### src/rtl/hazard_ctrl_if.sv
// rtl/hazard_ctrl_if.sv - ID/EX hazard inputs and PC/pipeline-register control outputs
// slave = hazard_ctrl, master = pipeline side driving ID/EX info and consuming requests
interface hazard_ctrl_if;
  logic        id_valid_i;
  logic [4:0]  id_rs1_i;
  logic        id_rs1_used_i;
  logic [4:0]  id_rs2_i;
  logic        id_rs2_used_i;
  logic        id_is_branch_i;
  logic        ex_valid_i;
  logic        ex_mem_read_i;
  logic [4:0]  ex_rd_i;
  logic [1:0]  pipeline_stop_o;
  logic [1:0]  pipeline_stop_branch_o;
  logic        ifid_hold_o;
  logic        idex_bubble_o;
  logic        ifid_flush_o;
  logic [31:0] stall_cnt_o;
  logic [31:0] flush_cnt_o;

  modport slave (
    input  id_valid_i, id_rs1_i, id_rs1_used_i, id_rs2_i, id_rs2_used_i,
    input  id_is_branch_i, ex_valid_i, ex_mem_read_i, ex_rd_i,
    output pipeline_stop_o, pipeline_stop_branch_o, ifid_hold_o, idex_bubble_o,
    output ifid_flush_o, stall_cnt_o, flush_cnt_o
  );

  modport master (
    output id_valid_i, id_rs1_i, id_rs1_used_i, id_rs2_i, id_rs2_used_i,
    output id_is_branch_i, ex_valid_i, ex_mem_read_i, ex_rd_i,
    input  pipeline_stop_o, pipeline_stop_branch_o, ifid_hold_o, idex_bubble_o,
    input  ifid_flush_o, stall_cnt_o, flush_cnt_o
  );
endinterface

### src/rtl/hazard_ctrl.sv
// rtl/hazard_ctrl.sv - load-use / branch hazard stall sequencer; HAZARD_STATS_EN adds stall/flush counters
// IDLE answers combinationally so the PC reacts at the same edge; LOAD/BRANCH count down the rest.
module hazard_ctrl #(
  parameter int LOAD_STALL_CYCLES   = 1,
  parameter int BRANCH_STALL_CYCLES = 2
) (
  input  logic         clk,
  input  logic         rst_n,
  hazard_ctrl_if.slave bus
);

  if (LOAD_STALL_CYCLES < 1 || LOAD_STALL_CYCLES > 3) begin : g_bad_load
    $error("LOAD_STALL_CYCLES must be 1..3");
  end
  if (BRANCH_STALL_CYCLES < 1 || BRANCH_STALL_CYCLES > 3) begin : g_bad_branch
    $error("BRANCH_STALL_CYCLES must be 1..3");
  end

  localparam logic [1:0] LOAD_N   = LOAD_STALL_CYCLES[1:0];
  localparam logic [1:0] BRANCH_M = BRANCH_STALL_CYCLES[1:0];

  typedef enum logic [1:0] {
    S_IDLE   = 2'd0,
    S_LOAD   = 2'd1,
    S_BRANCH = 2'd2
  } state_t;

  state_t     r_state;
  state_t     w_state_nxt;
  logic [1:0] r_cnt;
  logic [1:0] w_cnt_nxt;
  logic [1:0] w_stop;
  logic [1:0] w_stop_branch;
  logic       w_rs1_hit;
  logic       w_rs2_hit;
  logic       w_load_use;
  logic       w_branch;

  // x0 is hardwired zero, so a load targeting it never creates a dependency
  assign w_rs1_hit  = bus.id_rs1_used_i && (bus.id_rs1_i == bus.ex_rd_i);
  assign w_rs2_hit  = bus.id_rs2_used_i && (bus.id_rs2_i == bus.ex_rd_i);
  assign w_load_use = bus.id_valid_i && bus.ex_valid_i && bus.ex_mem_read_i &&
                      (bus.ex_rd_i != 5'd0) && (w_rs1_hit || w_rs2_hit);
  assign w_branch   = bus.id_valid_i && bus.id_is_branch_i && !w_load_use;

  always_ff @(posedge clk) begin
    if (!rst_n) begin
      r_state <= S_IDLE;
      r_cnt   <= 2'd0;
    end else begin
      r_state <= w_state_nxt;
      r_cnt   <= w_cnt_nxt;
    end
  end

  always_comb begin
    w_state_nxt   = r_state;
    w_cnt_nxt     = r_cnt;
    w_stop        = 2'd0;
    w_stop_branch = 2'd0;
    case (r_state)
      S_IDLE: begin
        if (w_load_use) begin
          w_stop = LOAD_N;
          if (LOAD_N > 2'd1) begin
            w_state_nxt = S_LOAD;
            w_cnt_nxt   = LOAD_N - 2'd1;
          end
        end else if (w_branch) begin
          w_stop_branch = BRANCH_M;
          if (BRANCH_M > 2'd1) begin
            w_state_nxt = S_BRANCH;
            w_cnt_nxt   = BRANCH_M - 2'd1;
          end
        end
      end
      S_LOAD: begin
        w_stop    = r_cnt;
        w_cnt_nxt = r_cnt - 2'd1;
        if (r_cnt == 2'd1) w_state_nxt = S_IDLE;
      end
      S_BRANCH: begin
        // ID holds dirty fetches here, so detection is not consulted
        w_stop_branch = r_cnt;
        w_cnt_nxt     = r_cnt - 2'd1;
        if (r_cnt == 2'd1) w_state_nxt = S_IDLE;
      end
      default: begin
        w_state_nxt = S_IDLE;
        w_cnt_nxt   = 2'd0;
      end
    endcase
  end

  assign bus.pipeline_stop_o        = rst_n ? w_stop : 2'd0;
  assign bus.pipeline_stop_branch_o = rst_n ? w_stop_branch : 2'd0;
  assign bus.ifid_hold_o            = (bus.pipeline_stop_o != 2'd0);
  assign bus.idex_bubble_o          = (bus.pipeline_stop_o != 2'd0);
  assign bus.ifid_flush_o           = (bus.pipeline_stop_branch_o != 2'd0);

`ifdef HAZARD_STATS_EN
  logic [31:0] r_stall_cnt;
  logic [31:0] r_flush_cnt;

  always_ff @(posedge clk) begin
    if (!rst_n) begin
      r_stall_cnt <= 32'd0;
      r_flush_cnt <= 32'd0;
    end else begin
      if (bus.pipeline_stop_o != 2'd0)        r_stall_cnt <= r_stall_cnt + 32'd1;
      if (bus.pipeline_stop_branch_o != 2'd0) r_flush_cnt <= r_flush_cnt + 32'd1;
    end
  end

  assign bus.stall_cnt_o = r_stall_cnt;
  assign bus.flush_cnt_o = r_flush_cnt;
`else
  assign bus.stall_cnt_o = 32'd0;
  assign bus.flush_cnt_o = 32'd0;
`endif

endmodule
### src/flat_wrapper.sv
// flat-port wrapper written by rule: the top's interface ports become plain ports
module hazard_ctrl_flat 
#(
  parameter int LOAD_STALL_CYCLES   = 1,
  parameter int BRANCH_STALL_CYCLES = 2
)
  (clk, rst_n, bus_id_valid_i, bus_id_rs1_i, bus_id_rs1_used_i, bus_id_rs2_i, bus_id_rs2_used_i, bus_id_is_branch_i, bus_ex_valid_i, bus_ex_mem_read_i, bus_ex_rd_i, bus_pipeline_stop_o, bus_pipeline_stop_branch_o, bus_ifid_hold_o, bus_idex_bubble_o, bus_ifid_flush_o, bus_stall_cnt_o, bus_flush_cnt_o);
  hazard_ctrl_if bus_i ();
  input  logic clk;
  input  logic rst_n;
  input wire logic [$bits(bus_i.id_valid_i)-1:0] bus_id_valid_i;
  input wire logic [$bits(bus_i.id_rs1_i)-1:0] bus_id_rs1_i;
  input wire logic [$bits(bus_i.id_rs1_used_i)-1:0] bus_id_rs1_used_i;
  input wire logic [$bits(bus_i.id_rs2_i)-1:0] bus_id_rs2_i;
  input wire logic [$bits(bus_i.id_rs2_used_i)-1:0] bus_id_rs2_used_i;
  input wire logic [$bits(bus_i.id_is_branch_i)-1:0] bus_id_is_branch_i;
  input wire logic [$bits(bus_i.ex_valid_i)-1:0] bus_ex_valid_i;
  input wire logic [$bits(bus_i.ex_mem_read_i)-1:0] bus_ex_mem_read_i;
  input wire logic [$bits(bus_i.ex_rd_i)-1:0] bus_ex_rd_i;
  output wire logic [$bits(bus_i.pipeline_stop_o)-1:0] bus_pipeline_stop_o;
  output wire logic [$bits(bus_i.pipeline_stop_branch_o)-1:0] bus_pipeline_stop_branch_o;
  output wire logic [$bits(bus_i.ifid_hold_o)-1:0] bus_ifid_hold_o;
  output wire logic [$bits(bus_i.idex_bubble_o)-1:0] bus_idex_bubble_o;
  output wire logic [$bits(bus_i.ifid_flush_o)-1:0] bus_ifid_flush_o;
  output wire logic [$bits(bus_i.stall_cnt_o)-1:0] bus_stall_cnt_o;
  output wire logic [$bits(bus_i.flush_cnt_o)-1:0] bus_flush_cnt_o;
  assign bus_i.id_valid_i = bus_id_valid_i;
  assign bus_i.id_rs1_i = bus_id_rs1_i;
  assign bus_i.id_rs1_used_i = bus_id_rs1_used_i;
  assign bus_i.id_rs2_i = bus_id_rs2_i;
  assign bus_i.id_rs2_used_i = bus_id_rs2_used_i;
  assign bus_i.id_is_branch_i = bus_id_is_branch_i;
  assign bus_i.ex_valid_i = bus_ex_valid_i;
  assign bus_i.ex_mem_read_i = bus_ex_mem_read_i;
  assign bus_i.ex_rd_i = bus_ex_rd_i;
  assign bus_pipeline_stop_o = bus_i.pipeline_stop_o;
  assign bus_pipeline_stop_branch_o = bus_i.pipeline_stop_branch_o;
  assign bus_ifid_hold_o = bus_i.ifid_hold_o;
  assign bus_idex_bubble_o = bus_i.idex_bubble_o;
  assign bus_ifid_flush_o = bus_i.ifid_flush_o;
  assign bus_stall_cnt_o = bus_i.stall_cnt_o;
  assign bus_flush_cnt_o = bus_i.flush_cnt_o;
  hazard_ctrl #(.LOAD_STALL_CYCLES(LOAD_STALL_CYCLES), .BRANCH_STALL_CYCLES(BRANCH_STALL_CYCLES)) u_core (.clk(clk), .rst_n(rst_n), .bus(bus_i));
endmodule
### config.mk
export PLATFORM = ihp-sg13g2
export DESIGN_NAME = hazard_ctrl_flat
export DESIGN_NICKNAME = d
export VERILOG_FILES = /design/src/rtl/hazard_ctrl_if.sv /design/src/rtl/hazard_ctrl.sv /design/src/flat_wrapper.sv
export SDC_FILE = /design/constraint.sdc
export NUM_CORES = 1
export LEC_CHECK = 0
export BUFFER_PORTS_ARGS = -buffer_cell sg13g2_buf_2
export CORE_AREA = 24 24 87 90
export CTS_BUF_LIST = sg13g2_buf_16
export DETAILED_ROUTE_END_ITERATION = 12
export DIE_AREA = 0 0 111 114
export PLACE_DENSITY_LB_ADDON = 0.2
export REMOVE_ABC_BUFFERS = 1
export SLEW_MARGIN = 20
export SYNTH_ARGS = -nofsm -noshare
export SYNTH_HDL_FRONTEND = slang
export SYNTH_SLANG_ARGS = --single-unit
### constraint.sdc
create_clock -name clk -period 1 [get_ports clk]
set_input_delay 0.15 -clock clk [delete_from_list [all_inputs] [get_ports clk]]
set_output_delay 0.15 -clock clk [all_outputs]
set_load 0.01 [all_outputs]
# Word level (Yosys, flattened, before mapping)
# Cells that the tools add are included.
# W data, S select, Z words.
# word_totals
latch_bits	0
wordCells	42
inputBits	23
output_inout_bits	71
mem_count	0
mem_bits_ro	0
ff_bits	4
mem_bits_rw	0
# op_classes
n_eq_ne	8
reduce_logical	17
addsub	1
bitwise	0
n_div	0
magnitude_cmp	0
shift	0
n_mux	14
multipliers	0
# op_table
op	n
$mux W2	9
$pmux W2 S2	4
$eq A5 B5 Y1	2
$logic_and A1 B1 Y1	8
$reduce_bool A5 Y1	1
$eq A2 B1 Y1 const B	2
$ne A2 B1 Y1 const B	2
$reduce_bool A2 Y1	2
$reduce_and A3 Y1	1
$eq A2 B2 Y1 const B	1
$logic_not A2 Y1	1
$ne A2 B2 Y1 const B	1
$reduce_and A2 Y1	1
$reduce_or A2 Y1	1
$sub A2 B1 Y2 const B	1
$logic_not A1 Y1	1
$logic_or A1 B1 Y1	1
$mux W1	1

# Depth between registers and ports, before layout
# Gate-level depths: netlist of run 1.
# logic_depth
ltp_word	11
mapped_depth	5
depth_no_buf	5

# Worst setup path before layout of run 1
# No wires, ideal clock.
# synth_path
path_type	input port to output port
startpoint	input bus_id_rs1_i[2]
endpoint	output bus_ifid_hold_o
stages	5
path_buffers	1
arrival_ns	0.962
slack_ns	-0.112
required_ns	0.850
path_cell_list	xor2_1 -> nor4_1 -> a22oi_1 -> nor4_1 -> buf_1
# synth_between
elab_chain_len	8
# synth_rtl
element	line	text
start, declared	flat_wrapper.sv:12	input wire logic [$bits(bus_i.id_rs1_i)-1:0] bus_id_rs1_i;
$eq A5 B5 Y1	hazard_ctrl.sv:40	assign w_rs1_hit = bus.id_rs1_used_i && (bus.id_rs1_i == bus.ex_rd_i);
$logic_and A1 B1 Y1	hazard_ctrl.sv:40	
$logic_or A1 B1 Y1	hazard_ctrl.sv:43	(bus.ex_rd_i != 5'd0) && (w_rs1_hit || w_rs2_hit);
$logic_and A1 B1 Y1	hazard_ctrl.sv:43	
$mux W1	hazard_ctrl.sv:63	if (w_load_use) begin
$pmux W2 S2	hazard_ctrl.sv:61	case (r_state)
$mux W2	hazard_ctrl.sv:95	assign bus.pipeline_stop_o = rst_n ? w_stop : 2'd0;
$reduce_bool A2 Y1	--	
end, declared	flat_wrapper.sv:22	output wire logic [$bits(bus_i.ifid_hold_o)-1:0] bus_ifid_hold_o;
# Every way passes these cells.

# Final worst setup path of run 1
# layout_path
startpoint	input bus_id_rs1_i[2]
endpoint	output bus_ifid_hold_o
# layout_between
elab_chain_len	8
# layout_rtl
element	line	text
$eq A5 B5 Y1	hazard_ctrl.sv:40	
$logic_and A1 B1 Y1	hazard_ctrl.sv:40	
$logic_or A1 B1 Y1	hazard_ctrl.sv:43	
$logic_and A1 B1 Y1	hazard_ctrl.sv:43	
$mux W1	hazard_ctrl.sv:63	
$pmux W2 S2	hazard_ctrl.sv:61	
$mux W2	hazard_ctrl.sv:95	
$reduce_bool A2 Y1	hazard_ctrl.sv:97	assign bus.ifid_hold_o = (bus.pipeline_stop_o != 2'd0);
# Every way passes these cells.

==> impl_metrics.json, run 1 <==
{
  "outcome": "complete, but fails checks",
  "violations": "negative setup slack",
  "clock-root-buffer": "sg13g2_buf_16",
  "h-tree-depth": 1,
  "setup-violations-final": 6,
  "max_clock_freq_ghz": 0.861,
  "layout.filler_cells": 234,
  "min_path_cells": 3,
  "post-synth-top-area-cell": "sg13g2_buf_1",
  "seqCellArea_sq_um": 147,
  "setup_ws_pre_cts_ns": -0.225,
  "detail_route.wirelength_mm": 4.32,
  "timing_hold_violations_final": 0,
  "worst_tran_pin_value_ns": 0.146,
  "place_inst": 152,
  "port_buffers": 28,
  "post_cts_hold_buffer_count": 0,
  "number_of_placed_i_o_pins": 94,
  "layout.nets": 183,
  "clkLatencyLatePin_ns": 0.12,
  "netlist.area_leader.share_pct": 44.0,
  "fin_tns_setup_ns": -0.827,
  "netSwitchingFraction_pct": 23.6,
  "multiInputGateArea_sq_um": 495,
  "tritoncts_clock_tree": "done",
  "synth_area_sq_mm": 0.00110,
  "drt_pass1_iterations": 4,
  "grt_overflow_total": 0,
  "syn-mean-instance-area_sq_um": 9.53,
  "power.sequential.fraction_pct": 20.0,
  "grt_setup_unrepaired": "yes",
  "antenna_found_initial": 0,
  "worstReg2RegEnd": "u_core.r_cnt[1]",
  "power_frac_comb_pct": 22.7,
  "seq_area_frac_synth_pct": 13.3,
  "drt_first_iter_violations": 49,
  "antenna_violation_net_count_after_detailed_routing": 0,
  "timing.setup.critical_path_class": "input port to output port",
  "timing.critical_path.fanout_max": 3,
  "grt_max_degree": 7,
  "drc": 0,
  "placed_cell_area_sq_mm": 0.00142,
  "fin_ws_ns": -0.161,
  "synth-warning-count": 1,
  "cts.sink_count": 3,
  "place.gp.congestion": 0.569,
  "hold_path.startpoint": "rst_n",
  "fp.coreArea_sq_mm": 0.00380,
  "hpwl_mm": 3.65,
  "worstHoldPathType": "input port to flop",
  "yosys_register_bits": 3,
  "drv.max_cap_violation_count": 0,
  "initial_core_util_pct": 29.1,
  "ys_top_cells_by_area": "sg13g2_buf_1 44%, sg13g2_dfrbpq_1 13%, sg13g2_xor2_1 11%",
  "timing_max_transition_violations_final": 0,
  "layoutNonFillerInstCount": 159,
  "period_share_pct": 116,
  "fin_util_pct": 46.6,
  "area_delta_synth_final_pct": 60.3,
  "netSwitchingPower_mw": 0.216,
  "clkTransAtPathRegs_ns": 0.02,
  "number_of_max_fanout_violations_in_the_final_report": 0,
  "rows": 16,
  "vias_in_the_first_global_route": 629,
  "r2r-start": "u_core.r_state[1]",
  "die_area_sq_mm": 0.0127,
  "vias_per_cell": 3.81,
  "num_antenna_cells": 0,
  "timing.slew.headroom_pct": 94.2,
  "die_y_microns": 114,
  "max_clock_buf_depth": 2,
  "timing.critical_path.from_type": "input port",
  "final_layout_size_suffix_gt1_share_pct": 26.4,
  "power_density_mw_per_mm2": 516,
  "timing.critical_path.from": "bus_id_rs1_i[2]",
  "die_width_microns": 111,
  "worst_ir_drop_vdd_mv": 4.98,
  "rr_worst_depth": 3,
  "tapCellCount": 0,
  "fin_skew_ns": 0.0000255,
  "cp.required_ns": 0.85,
  "final.min_clock_period_ns": 1.16,
  "hold_path_end": "u_core.r_cnt[0]",
  "wire_length_per_cell_after_detailed_routing_microns": 27.2,
  "grt_pass1_wl_mm": 5.29,
  "post_syn_instances": 116,
  "total_power_mw": 0.914,
  "worst_hold_slack_ns": 0.217,
  "post-route-cell-area_sq_mm": 0.00177,
  "flop_to_flop_setup_slack_ns": 0.26,
  "clock_power_share_pct": 57.3,
  "leakage_nw": 139,
  "p_int_mw": 0.698,
  "worst-endpoint-arrival_ns": 1.01,
  "synth_cell_types": 19,
  "groute.usage.overall_pct": 4.20,
  "end_kind": "output port",
  "vias": 605,
  "cts_buffers": 3
}
## how the worst max path moves through the flow
stage               cells after the start                end  slack (ns)
global placement                        7    bus_ifid_hold_o       -0.20
detailed placement                      7    bus_ifid_hold_o       -0.22
CTS                                     8    bus_ifid_hold_o       -0.13
finish                                  8    bus_ifid_hold_o       -0.16
global route                            8  bus_idex_bubble_o       -0.23
floorplan                               4  bus_idex_bubble_o       -0.14
## cells by family (layout without fill, tap and decap cells)
logic type	count (synthesis)	after routing	synth area share, %
flops	3	3	13.3
xor+xnor	11	11	14.5
compound gates	11	11	9.85
simple gates	19	19	15.6
other cells	2	68	1.31
buf+inv	70	47	45.5
## repair_timing
item	CTS	global route
setup endpoints to repair	8	8
hold endpoints to repair	0	0
gates resized for setup	8	8
setup buffers	4	1
pin swaps	16	5
## per-layer routing
layer | part of all wire [%] | vias up | global-route usage [%] | routed length [microns]
Metal1 | - | 324 | - | -
Metal2 | 51 | 277 | 9.72 | 2200
Metal3 | 49 | 4 | 7.36 | 2110
Metal4 | 0.23 | 0 | 0 | 10
Metal5 | 0 | - | 0 | 0
## cell type report
class | instances | area share [%]
Clock buffer | 3 | 7.68
Clock inverter | 1 | 0.307
Inverter | 3 | 0.922
Multi-Input combinational cell | 41 | 28.0
Sequential cell | 3 | 8.30
Tie cell | 68 | 27.9
Timing Repair Buffer | 40 | 26.9
## sequential cells by signal, indices dropped and copies added (netlist names)
name            cells
u_core.r_cnt        2
u_core.r_state      1
## power groups by stage
stage / sequential [mW] / clock (mW) / combinational [mW]
floorplan: 0.182 / 0 / 0.0961
global placement: 0.183 / 0 / 0.148
detailed placement: 0.183 / 0 / 0.151
CTS: 0.182 / 0.527 / 0.173
global route: 0.184 / 0.538 / 0.229
finish: 0.183 / 0.524 / 0.208
## cells in the mapped netlist
library cell,count
sg13g2_or4_1,1
sg13g2_inv_1,3
sg13g2_a22oi_1,2
sg13g2_or2_1,1
sg13g2_nand4_1,1
sg13g2_nor4_1,4
sg13g2_o21ai_1,4
sg13g2_nand2b_1,1
sg13g2_dfrbpq_1,3
sg13g2_nand2_1,4
sg13g2_tielo,1
sg13g2_xnor2_1,3
sg13g2_a21oi_1,4
sg13g2_and2_1,3
sg13g2_nor2_1,4
sg13g2_xor2_1,8
sg13g2_a21oi_2,1
sg13g2_buf_1,67
sg13g2_tiehi,1
## cells in the final DEF, fill, tap and decap left out, types with 2 or more instances in the layout
master	synthesis	routed
sg13g2_buf_1	67	8
sg13g2_nand2_1	4	4
sg13g2_a21oi_2	1	3
sg13g2_buf_8	0	6
sg13g2_tiehi	1	3
sg13g2_nor2_1	4	4
sg13g2_a21oi_1	4	2
sg13g2_tielo	1	65
sg13g2_a22oi_1	2	2
sg13g2_inv_1	3	4
sg13g2_xnor2_1	3	3
sg13g2_xor2_1	8	8
sg13g2_buf_16	0	4
sg13g2_o21ai_1	4	4
sg13g2_dfrbpq_1	3	3
sg13g2_and2_1	3	3
sg13g2_nor4_2	0	4
sg13g2_buf_2	0	24
## critical path: stages
cell and delay (ns):
sg13g2_buf_2 0.06, sg13g2_xor2_1 0.11, sg13g2_nor4_2 0.16, sg13g2_a22oi_1 0.14, sg13g2_buf_1 0.11, sg13g2_nor4_2 0.09, sg13g2_buf_2 0.11, sg13g2_buf_2 0.08
No activity file was read; power rests on OpenSTA's default activity.
==> run 2: changes to the inputs <==
--- a/config.mk
+++ b/config.mk
@@ -7,7 +7,7 @@
 export LEC_CHECK = 0
 export BUFFER_PORTS_ARGS = -buffer_cell sg13g2_buf_2
 export CORE_AREA = 24 24 87 90
-export CTS_BUF_LIST = sg13g2_buf_16
+export CTS_BUF_LIST = sg13g2_buf_8
 export DETAILED_ROUTE_END_ITERATION = 12
 export DIE_AREA = 0 0 111 114
 export PLACE_DENSITY_LB_ADDON = 0.2
==> impl_metrics.json, run 2 (same netlist as run 1, synthesis figures left out) <==
{
  "drc": 0,
  "violations": "negative setup slack",
  "timing_hold_violations_final": 0,
  "setup-violations-final": 6,
  "rr_worst_depth": 3,
  "num_antenna_cells": 0,
  "worstSetupPathDepth": 8,
  "reg.largest.list": "u_core.r_cnt (2), u_core.r_state (1)",
  "final.min_clock_period_ns": 1.16,
  "timing_max_transition_violations_final": 0,
  "antenna_violation_net_count_after_detailed_routing": 0,
  "antenna_found_initial": 0,
  "leakage_nw": 141,
  "die_width_microns": 111,
  "drt_pass1_iterations": 4,
  "critical-path-top-delay-family": "buffers and inverters",
  "critical-path-top-cell-by-count": "sg13g2_buf_2",
  "drv.max_cap_violation_count": 0,
  "r2r-start": "u_core.r_state[1]",
  "period_share_pct": 116,
  "area_delta_synth_final_pct": 54.4,
  "timing.setup.critical_path_class": "input port to output port",
  "max_clock_buf_depth": 2,
  "cts_buffers": 3,
  "number_of_placed_i_o_pins": 94,
  "number_of_max_fanout_violations_in_the_final_report": 0,
  "groute.usage.overall_pct": 4.13,
  "fin_tns_setup_ns": -0.837,
  "layoutNonFillerInstCount": 159,
  "clock-root-buffer": "sg13g2_buf_8",
  "worst_tran_pin_value_ns": 0.149,
  "total_power_mw": 0.667,
  "worstReg2RegEnd": "u_core.r_cnt[1]",
  "vias_in_the_first_global_route": 621,
  "grt_pass1_wl_mm": 5.21,
  "h-tree-depth": 1,
  "hold_path.startpoint": "rst_n",
  "layout.cells.most_common": "sg13g2_tielo",
  "layout.cells.most_common_list": "65 x sg13g2_tielo, 24 x sg13g2_buf_2, 9 x sg13g2_buf_8",
  "tapCellCount": 0,
  "min_path_cells": 3,
  "die_area_sq_mm": 0.0127,
  "initial_core_util_pct": 29.1,
  "max_flop_register": "u_core.r_cnt",
  "power_density_mw_per_mm2": 391,
  "cp.required_ns": 0.85,
  "worstHoldPathType": "input port to flop",
  "clkLatencyLatePin_ns": 0.12,
  "worst-endpoint-arrival_ns": 1.01,
  "port_buffers": 28,
  "wire_length_per_cell_after_detailed_routing_microns": 26.6,
  "max_clock_freq_ghz": 0.859,
  "worst_ir_drop_vdd_mv": 0.939,
  "place.gp.congestion": 0.569,
  "crit_chain": "buf_2 -> xor2_1 -> nor4_2 -> a22oi_1 -> buf_1 -> nor4_2 -> buf_2 -> buf_2",
  "layout.filler_cells": 239,
  "timing.critical_path.fanout_max": 3,
  "die_y_microns": 114,
  "cts.sink_count": 3,
  "outcome": "complete, but fails checks",
  "timing.critical_path.from_type": "input port",
  "detail_route.wirelength_mm": 4.23,
  "fin_skew_ns": 0.000365,
  "critical_path.n_buffers_inverters": 4,
  "layout.nets": 183,
  "fin_ws_ns": -0.164,
  "critical_path.slowest_cell": "sg13g2_nor4_2",
  "timing.critical_path.slowest_cell_delay_ns": 0.16,
  "fp.coreArea_sq_mm": 0.00380,
  "vias_per_cell": 3.81,
  "final_layout_size_suffix_gt1_share_pct": 26.4,
  "vias": 606,
  "largest_register_ffs": 2,
  "place_inst": 152,
  "grt_max_degree": 7,
  "grt_overflow_total": 0,
  "rows": 16,
  "hold_path_end": "u_core.r_cnt[0]",
  "post_cts_hold_buffer_count": 0,
  "end_kind": "output port",
  "tritoncts_clock_tree": "done",
  "clkTransAtPathRegs_ns": 0.02,
  "flop_to_flop_setup_slack_ns": 0.26,
  "timing.slew.headroom_pct": 94.0,
  "fin_util_pct": 44.8,
  "drt_first_iter_violations": 30,
  "grt_setup_unrepaired": "yes",
  "hpwl_mm": 3.65
}
-- run 2: changes by cell type in the layout (fill, tap and decap cells not counted) --
| cell | previous run | this run |
|---|---|---|
| sg13g2_buf_16 | 4 | 1 |
| sg13g2_buf_8 | 6 | 9 |
-- run 2: final cells by class --
cell class	instances	area (sq um)	area share [%]
tie	68	494	28.9
timing repair buffer	40	477	28.0
multi-input combinational	41	495	29.0
inverter	3	16.3	0.957
clock buffer	3	70.8	4.15
sequential	3	147	8.62
clock inverter	1	5.44	0.319
-- run 2: what timing repair did --
action                     4_1_cts  5_1_grt
hold endpoints to repair         0        0
pin swaps                       16        5
resized for setup                8        8
setup buffers                    4        1
setup endpoints to repair        8        8
-- run 2: routing by layer --
metal / vias up / part of all wire [%] / global-route usage (%) / wire, microns
Metal5: - / 0 / 0 / 0
Metal2: 270 / 50 / 9.10 / 2110
Metal3: 12 / 50 / 7.59 / 2090
Metal1: 324 / - / - / -
Metal4: 0 / 0.57 / 0 / 24
-- run 2: worst max path at each step --
stage | start | end | slack [ns]
6_report | bus_id_rs1_i[2] | bus_ifid_hold_o | -0.16
5_1_grt | bus_ex_rd_i[4] | bus_idex_bubble_o | -0.23
4_1_cts | bus_id_rs1_i[1] | bus_ifid_hold_o | -0.13
3_5_place_dp | bus_ex_rd_i[1] | bus_ifid_hold_o | -0.22
3_3_place_gp | bus_ex_rd_i[0] | bus_ifid_hold_o | -0.20
2_1_floorplan | bus_id_rs1_i[2] | bus_idex_bubble_o | -0.14
-- run 2: worst min-delay path, delay by kind of cell --
kind,cells,cell delay [ns]
AOI/OAI and AO/OA,1,0.03
and+or+nand+nor,1,0.05
buffers and inverters,1,0.07
-- run 2: power by group --
part / internal (mW) / switching (mW)
clock network: 0.222 / 0.0554
registers: 0.175 / 0.00779
logic: 0.0857 / 0.122
total: 0.482 / 0.185
-- run 2: through the flow --
step                      hold WS [ns]  setup slack (ns)  cell area [sq um]
after floorplan                  0.232            -0.139               1100
after global placement           0.322            -0.197               1420
after detailed placement         0.321            -0.225               1420
after CTS                        0.198            -0.133               1640
after global routing             0.211            -0.231               1710
final                            0.212            -0.164               1710
==> run 3: changes to the inputs <==
--- a/config.mk
+++ b/config.mk
@@ -10,6 +10,7 @@
 export CTS_BUF_LIST = sg13g2_buf_8
 export DETAILED_ROUTE_END_ITERATION = 12
 export DIE_AREA = 0 0 111 114
+export GPL_TIMING_DRIVEN = 0
 export PLACE_DENSITY_LB_ADDON = 0.2
 export REMOVE_ABC_BUFFERS = 1
 export SLEW_MARGIN = 20
==> impl_metrics.json, run 3 (same netlist as run 1, synthesis figures left out) <==
{
  "setup-violations-final": 5,
  "num_antenna_cells": 0,
  "drv.max_cap_violation_count": 0,
  "detail_route.wirelength_mm": 3.99,
  "layoutNonFillerInstCount": 150,
  "reg.largest.list": "u_core.r_cnt (2), u_core.r_state (1)",
  "drt_first_iter_violations": 17,
  "vias": 542,
  "worst_hold_slack_ns": 0.204,
  "antenna_found_initial": 0,
  "antenna_violation_net_count_after_detailed_routing": 0,
  "fin_ws_ns": -0.149,
  "cp.required_ns": 0.85,
  "crit_chain": "buf_16 -> xor2_1 -> nor4_2 -> a22oi_1 -> buf_4 -> o21ai_1 -> a21oi_1 -> buf_2",
  "number_of_max_fanout_violations_in_the_final_report": 0,
  "critical_path.n_buffers_inverters": 3,
  "period_share_pct": 115,
  "die_area_sq_mm": 0.0127,
  "area_delta_synth_final_pct": 44.0,
  "wire_length_per_cell_after_detailed_routing_microns": 26.6,
  "fin_util_pct": 41.8,
  "clkLatencyLatePin_ns": 0.12,
  "max_flop_register": "u_core.r_cnt",
  "timing_hold_violations_final": 0,
  "tritoncts_clock_tree": "done",
  "leakage_nw": 144,
  "outcome": "complete, but fails checks",
  "clkTransAtPathRegs_ns": 0.02,
  "timing.setup.critical_path_class": "input port to output port",
  "power_density_mw_per_mm2": 406,
  "groute.usage.overall_pct": 3.99,
  "timing.slew.headroom_pct": 90.9,
  "timing.critical_path.from_type": "input port",
  "cts_buffers": 3,
  "place_inst": 144,
  "grt_overflow_total": 0,
  "place.gp.congestion": 0.563,
  "layout.filler_cells": 252,
  "timing.critical_path.fanout_max": 4,
  "grt_max_degree": 9,
  "fp.coreArea_sq_mm": 0.00380,
  "worst-endpoint-arrival_ns": 1.00,
  "clock-root-buffer": "sg13g2_buf_8",
  "layout.nets": 174,
  "end_kind": "output port",
  "drc": 0,
  "cts.sink_count": 3,
  "grt_pass1_wl_mm": 5.05,
  "timing_max_transition_violations_final": 0,
  "worstHoldPathType": "input port to flop",
  "vias_per_cell": 3.61,
  "grt_setup_unrepaired": "yes",
  "number_of_placed_i_o_pins": 94,
  "violations": "negative setup slack",
  "max_clock_buf_depth": 2,
  "fin_skew_ns": 0.000287,
  "total_power_mw": 0.646,
  "drt_pass1_iterations": 4,
  "port_buffers": 28,
  "critical_path.slowest_cell": "sg13g2_nor4_2",
  "timing.critical_path.slowest_cell_delay_ns": 0.16,
  "flop_to_flop_setup_slack_ns": 0.26,
  "final_layout_size_suffix_gt1_share_pct": 24.0,
  "die_y_microns": 114,
  "worst_ir_drop_vdd_mv": 1.36,
  "initial_core_util_pct": 29.1,
  "max_clock_freq_ghz": 0.871,
  "die_width_microns": 111,
  "worst_tran_pin_value_ns": 0.227,
  "final.min_clock_period_ns": 1.15,
  "layout.cells.most_common": "sg13g2_tielo",
  "vias_in_the_first_global_route": 602,
  "rows": 16,
  "h-tree-depth": 1,
  "tapCellCount": 0,
  "critical-path-top-delay-family": "compound AO/OA/AOI/OAI gates",
  "layout.cells.most_common_list": "65 x sg13g2_tielo, 24 x sg13g2_buf_2, 8 x sg13g2_xor2_1",
  "fin_tns_setup_ns": -0.432,
  "hpwl_mm": 3.61,
  "largest_register_ffs": 2
}
-- run 3: final timing paths --
check                                       start                to  cells past startpoint
worst max-delay path               bus_ex_rd_i[2]  bus_ifid_flush_o                      8
worst min register to register    u_core.r_cnt[0]   u_core.r_cnt[0]                      2
worst min-delay path                        rst_n   u_core.r_cnt[0]                      3
worst max register to register  u_core.r_state[1]   u_core.r_cnt[1]                      3
-- run 3: metal layers --
metal	routed length, microns	global-route usage, %
Metal2	1910	8.45
Metal3	2070	7.56
Metal4	6	0
Metal5	0	0
-- run 3: power breakdown --
part	switching [mW]	internal, mW
clock	0.0534	0.222
sequential	0.00579	0.175
combinational	0.115	0.0751
total	0.174	0.472
-- run 3: timing repair --
| action | in CTS | in global routing |
|---|---|---|
| gates cloned | 0 | 0 |
| setup endpoints to repair | 6 | 8 |
| pin swaps | 10 | 5 |
| resized for setup | 6 | 4 |
| setup buffers | 4 | 1 |
| hold buffers | 0 | 0 |
-- run 3: area by class of cell --
cell class,count,area [sq um],share of cell area (%)
multi-input combinational,41,474,29.8
inverter,3,16.3,1.03
clock buffer,3,70.8,4.45
clock inverter,1,5.44,0.342
tie,68,494,31.0
sequential,3,147,9.24
timing repair buffer,31,385,24.2
-- run 3: worst register-to-register path: stages, from the launching register on --
cell             delay, ns
sg13g2_dfrbpq_1       0.17
sg13g2_buf_1          0.14
sg13g2_or4_1          0.24
sg13g2_a21oi_2        0.07
-- run 3: per-stage QoR --
step / setup slack [ns] / instance area, sq um
2_1_floorplan: -0.139 / 1100
3_3_place_gp: -0.265 / 1350
3_5_place_dp: -0.241 / 1360
4_1_cts: -0.132 / 1540
5_1_grt: -0.238 / 1590
6_report: -0.149 / 1590
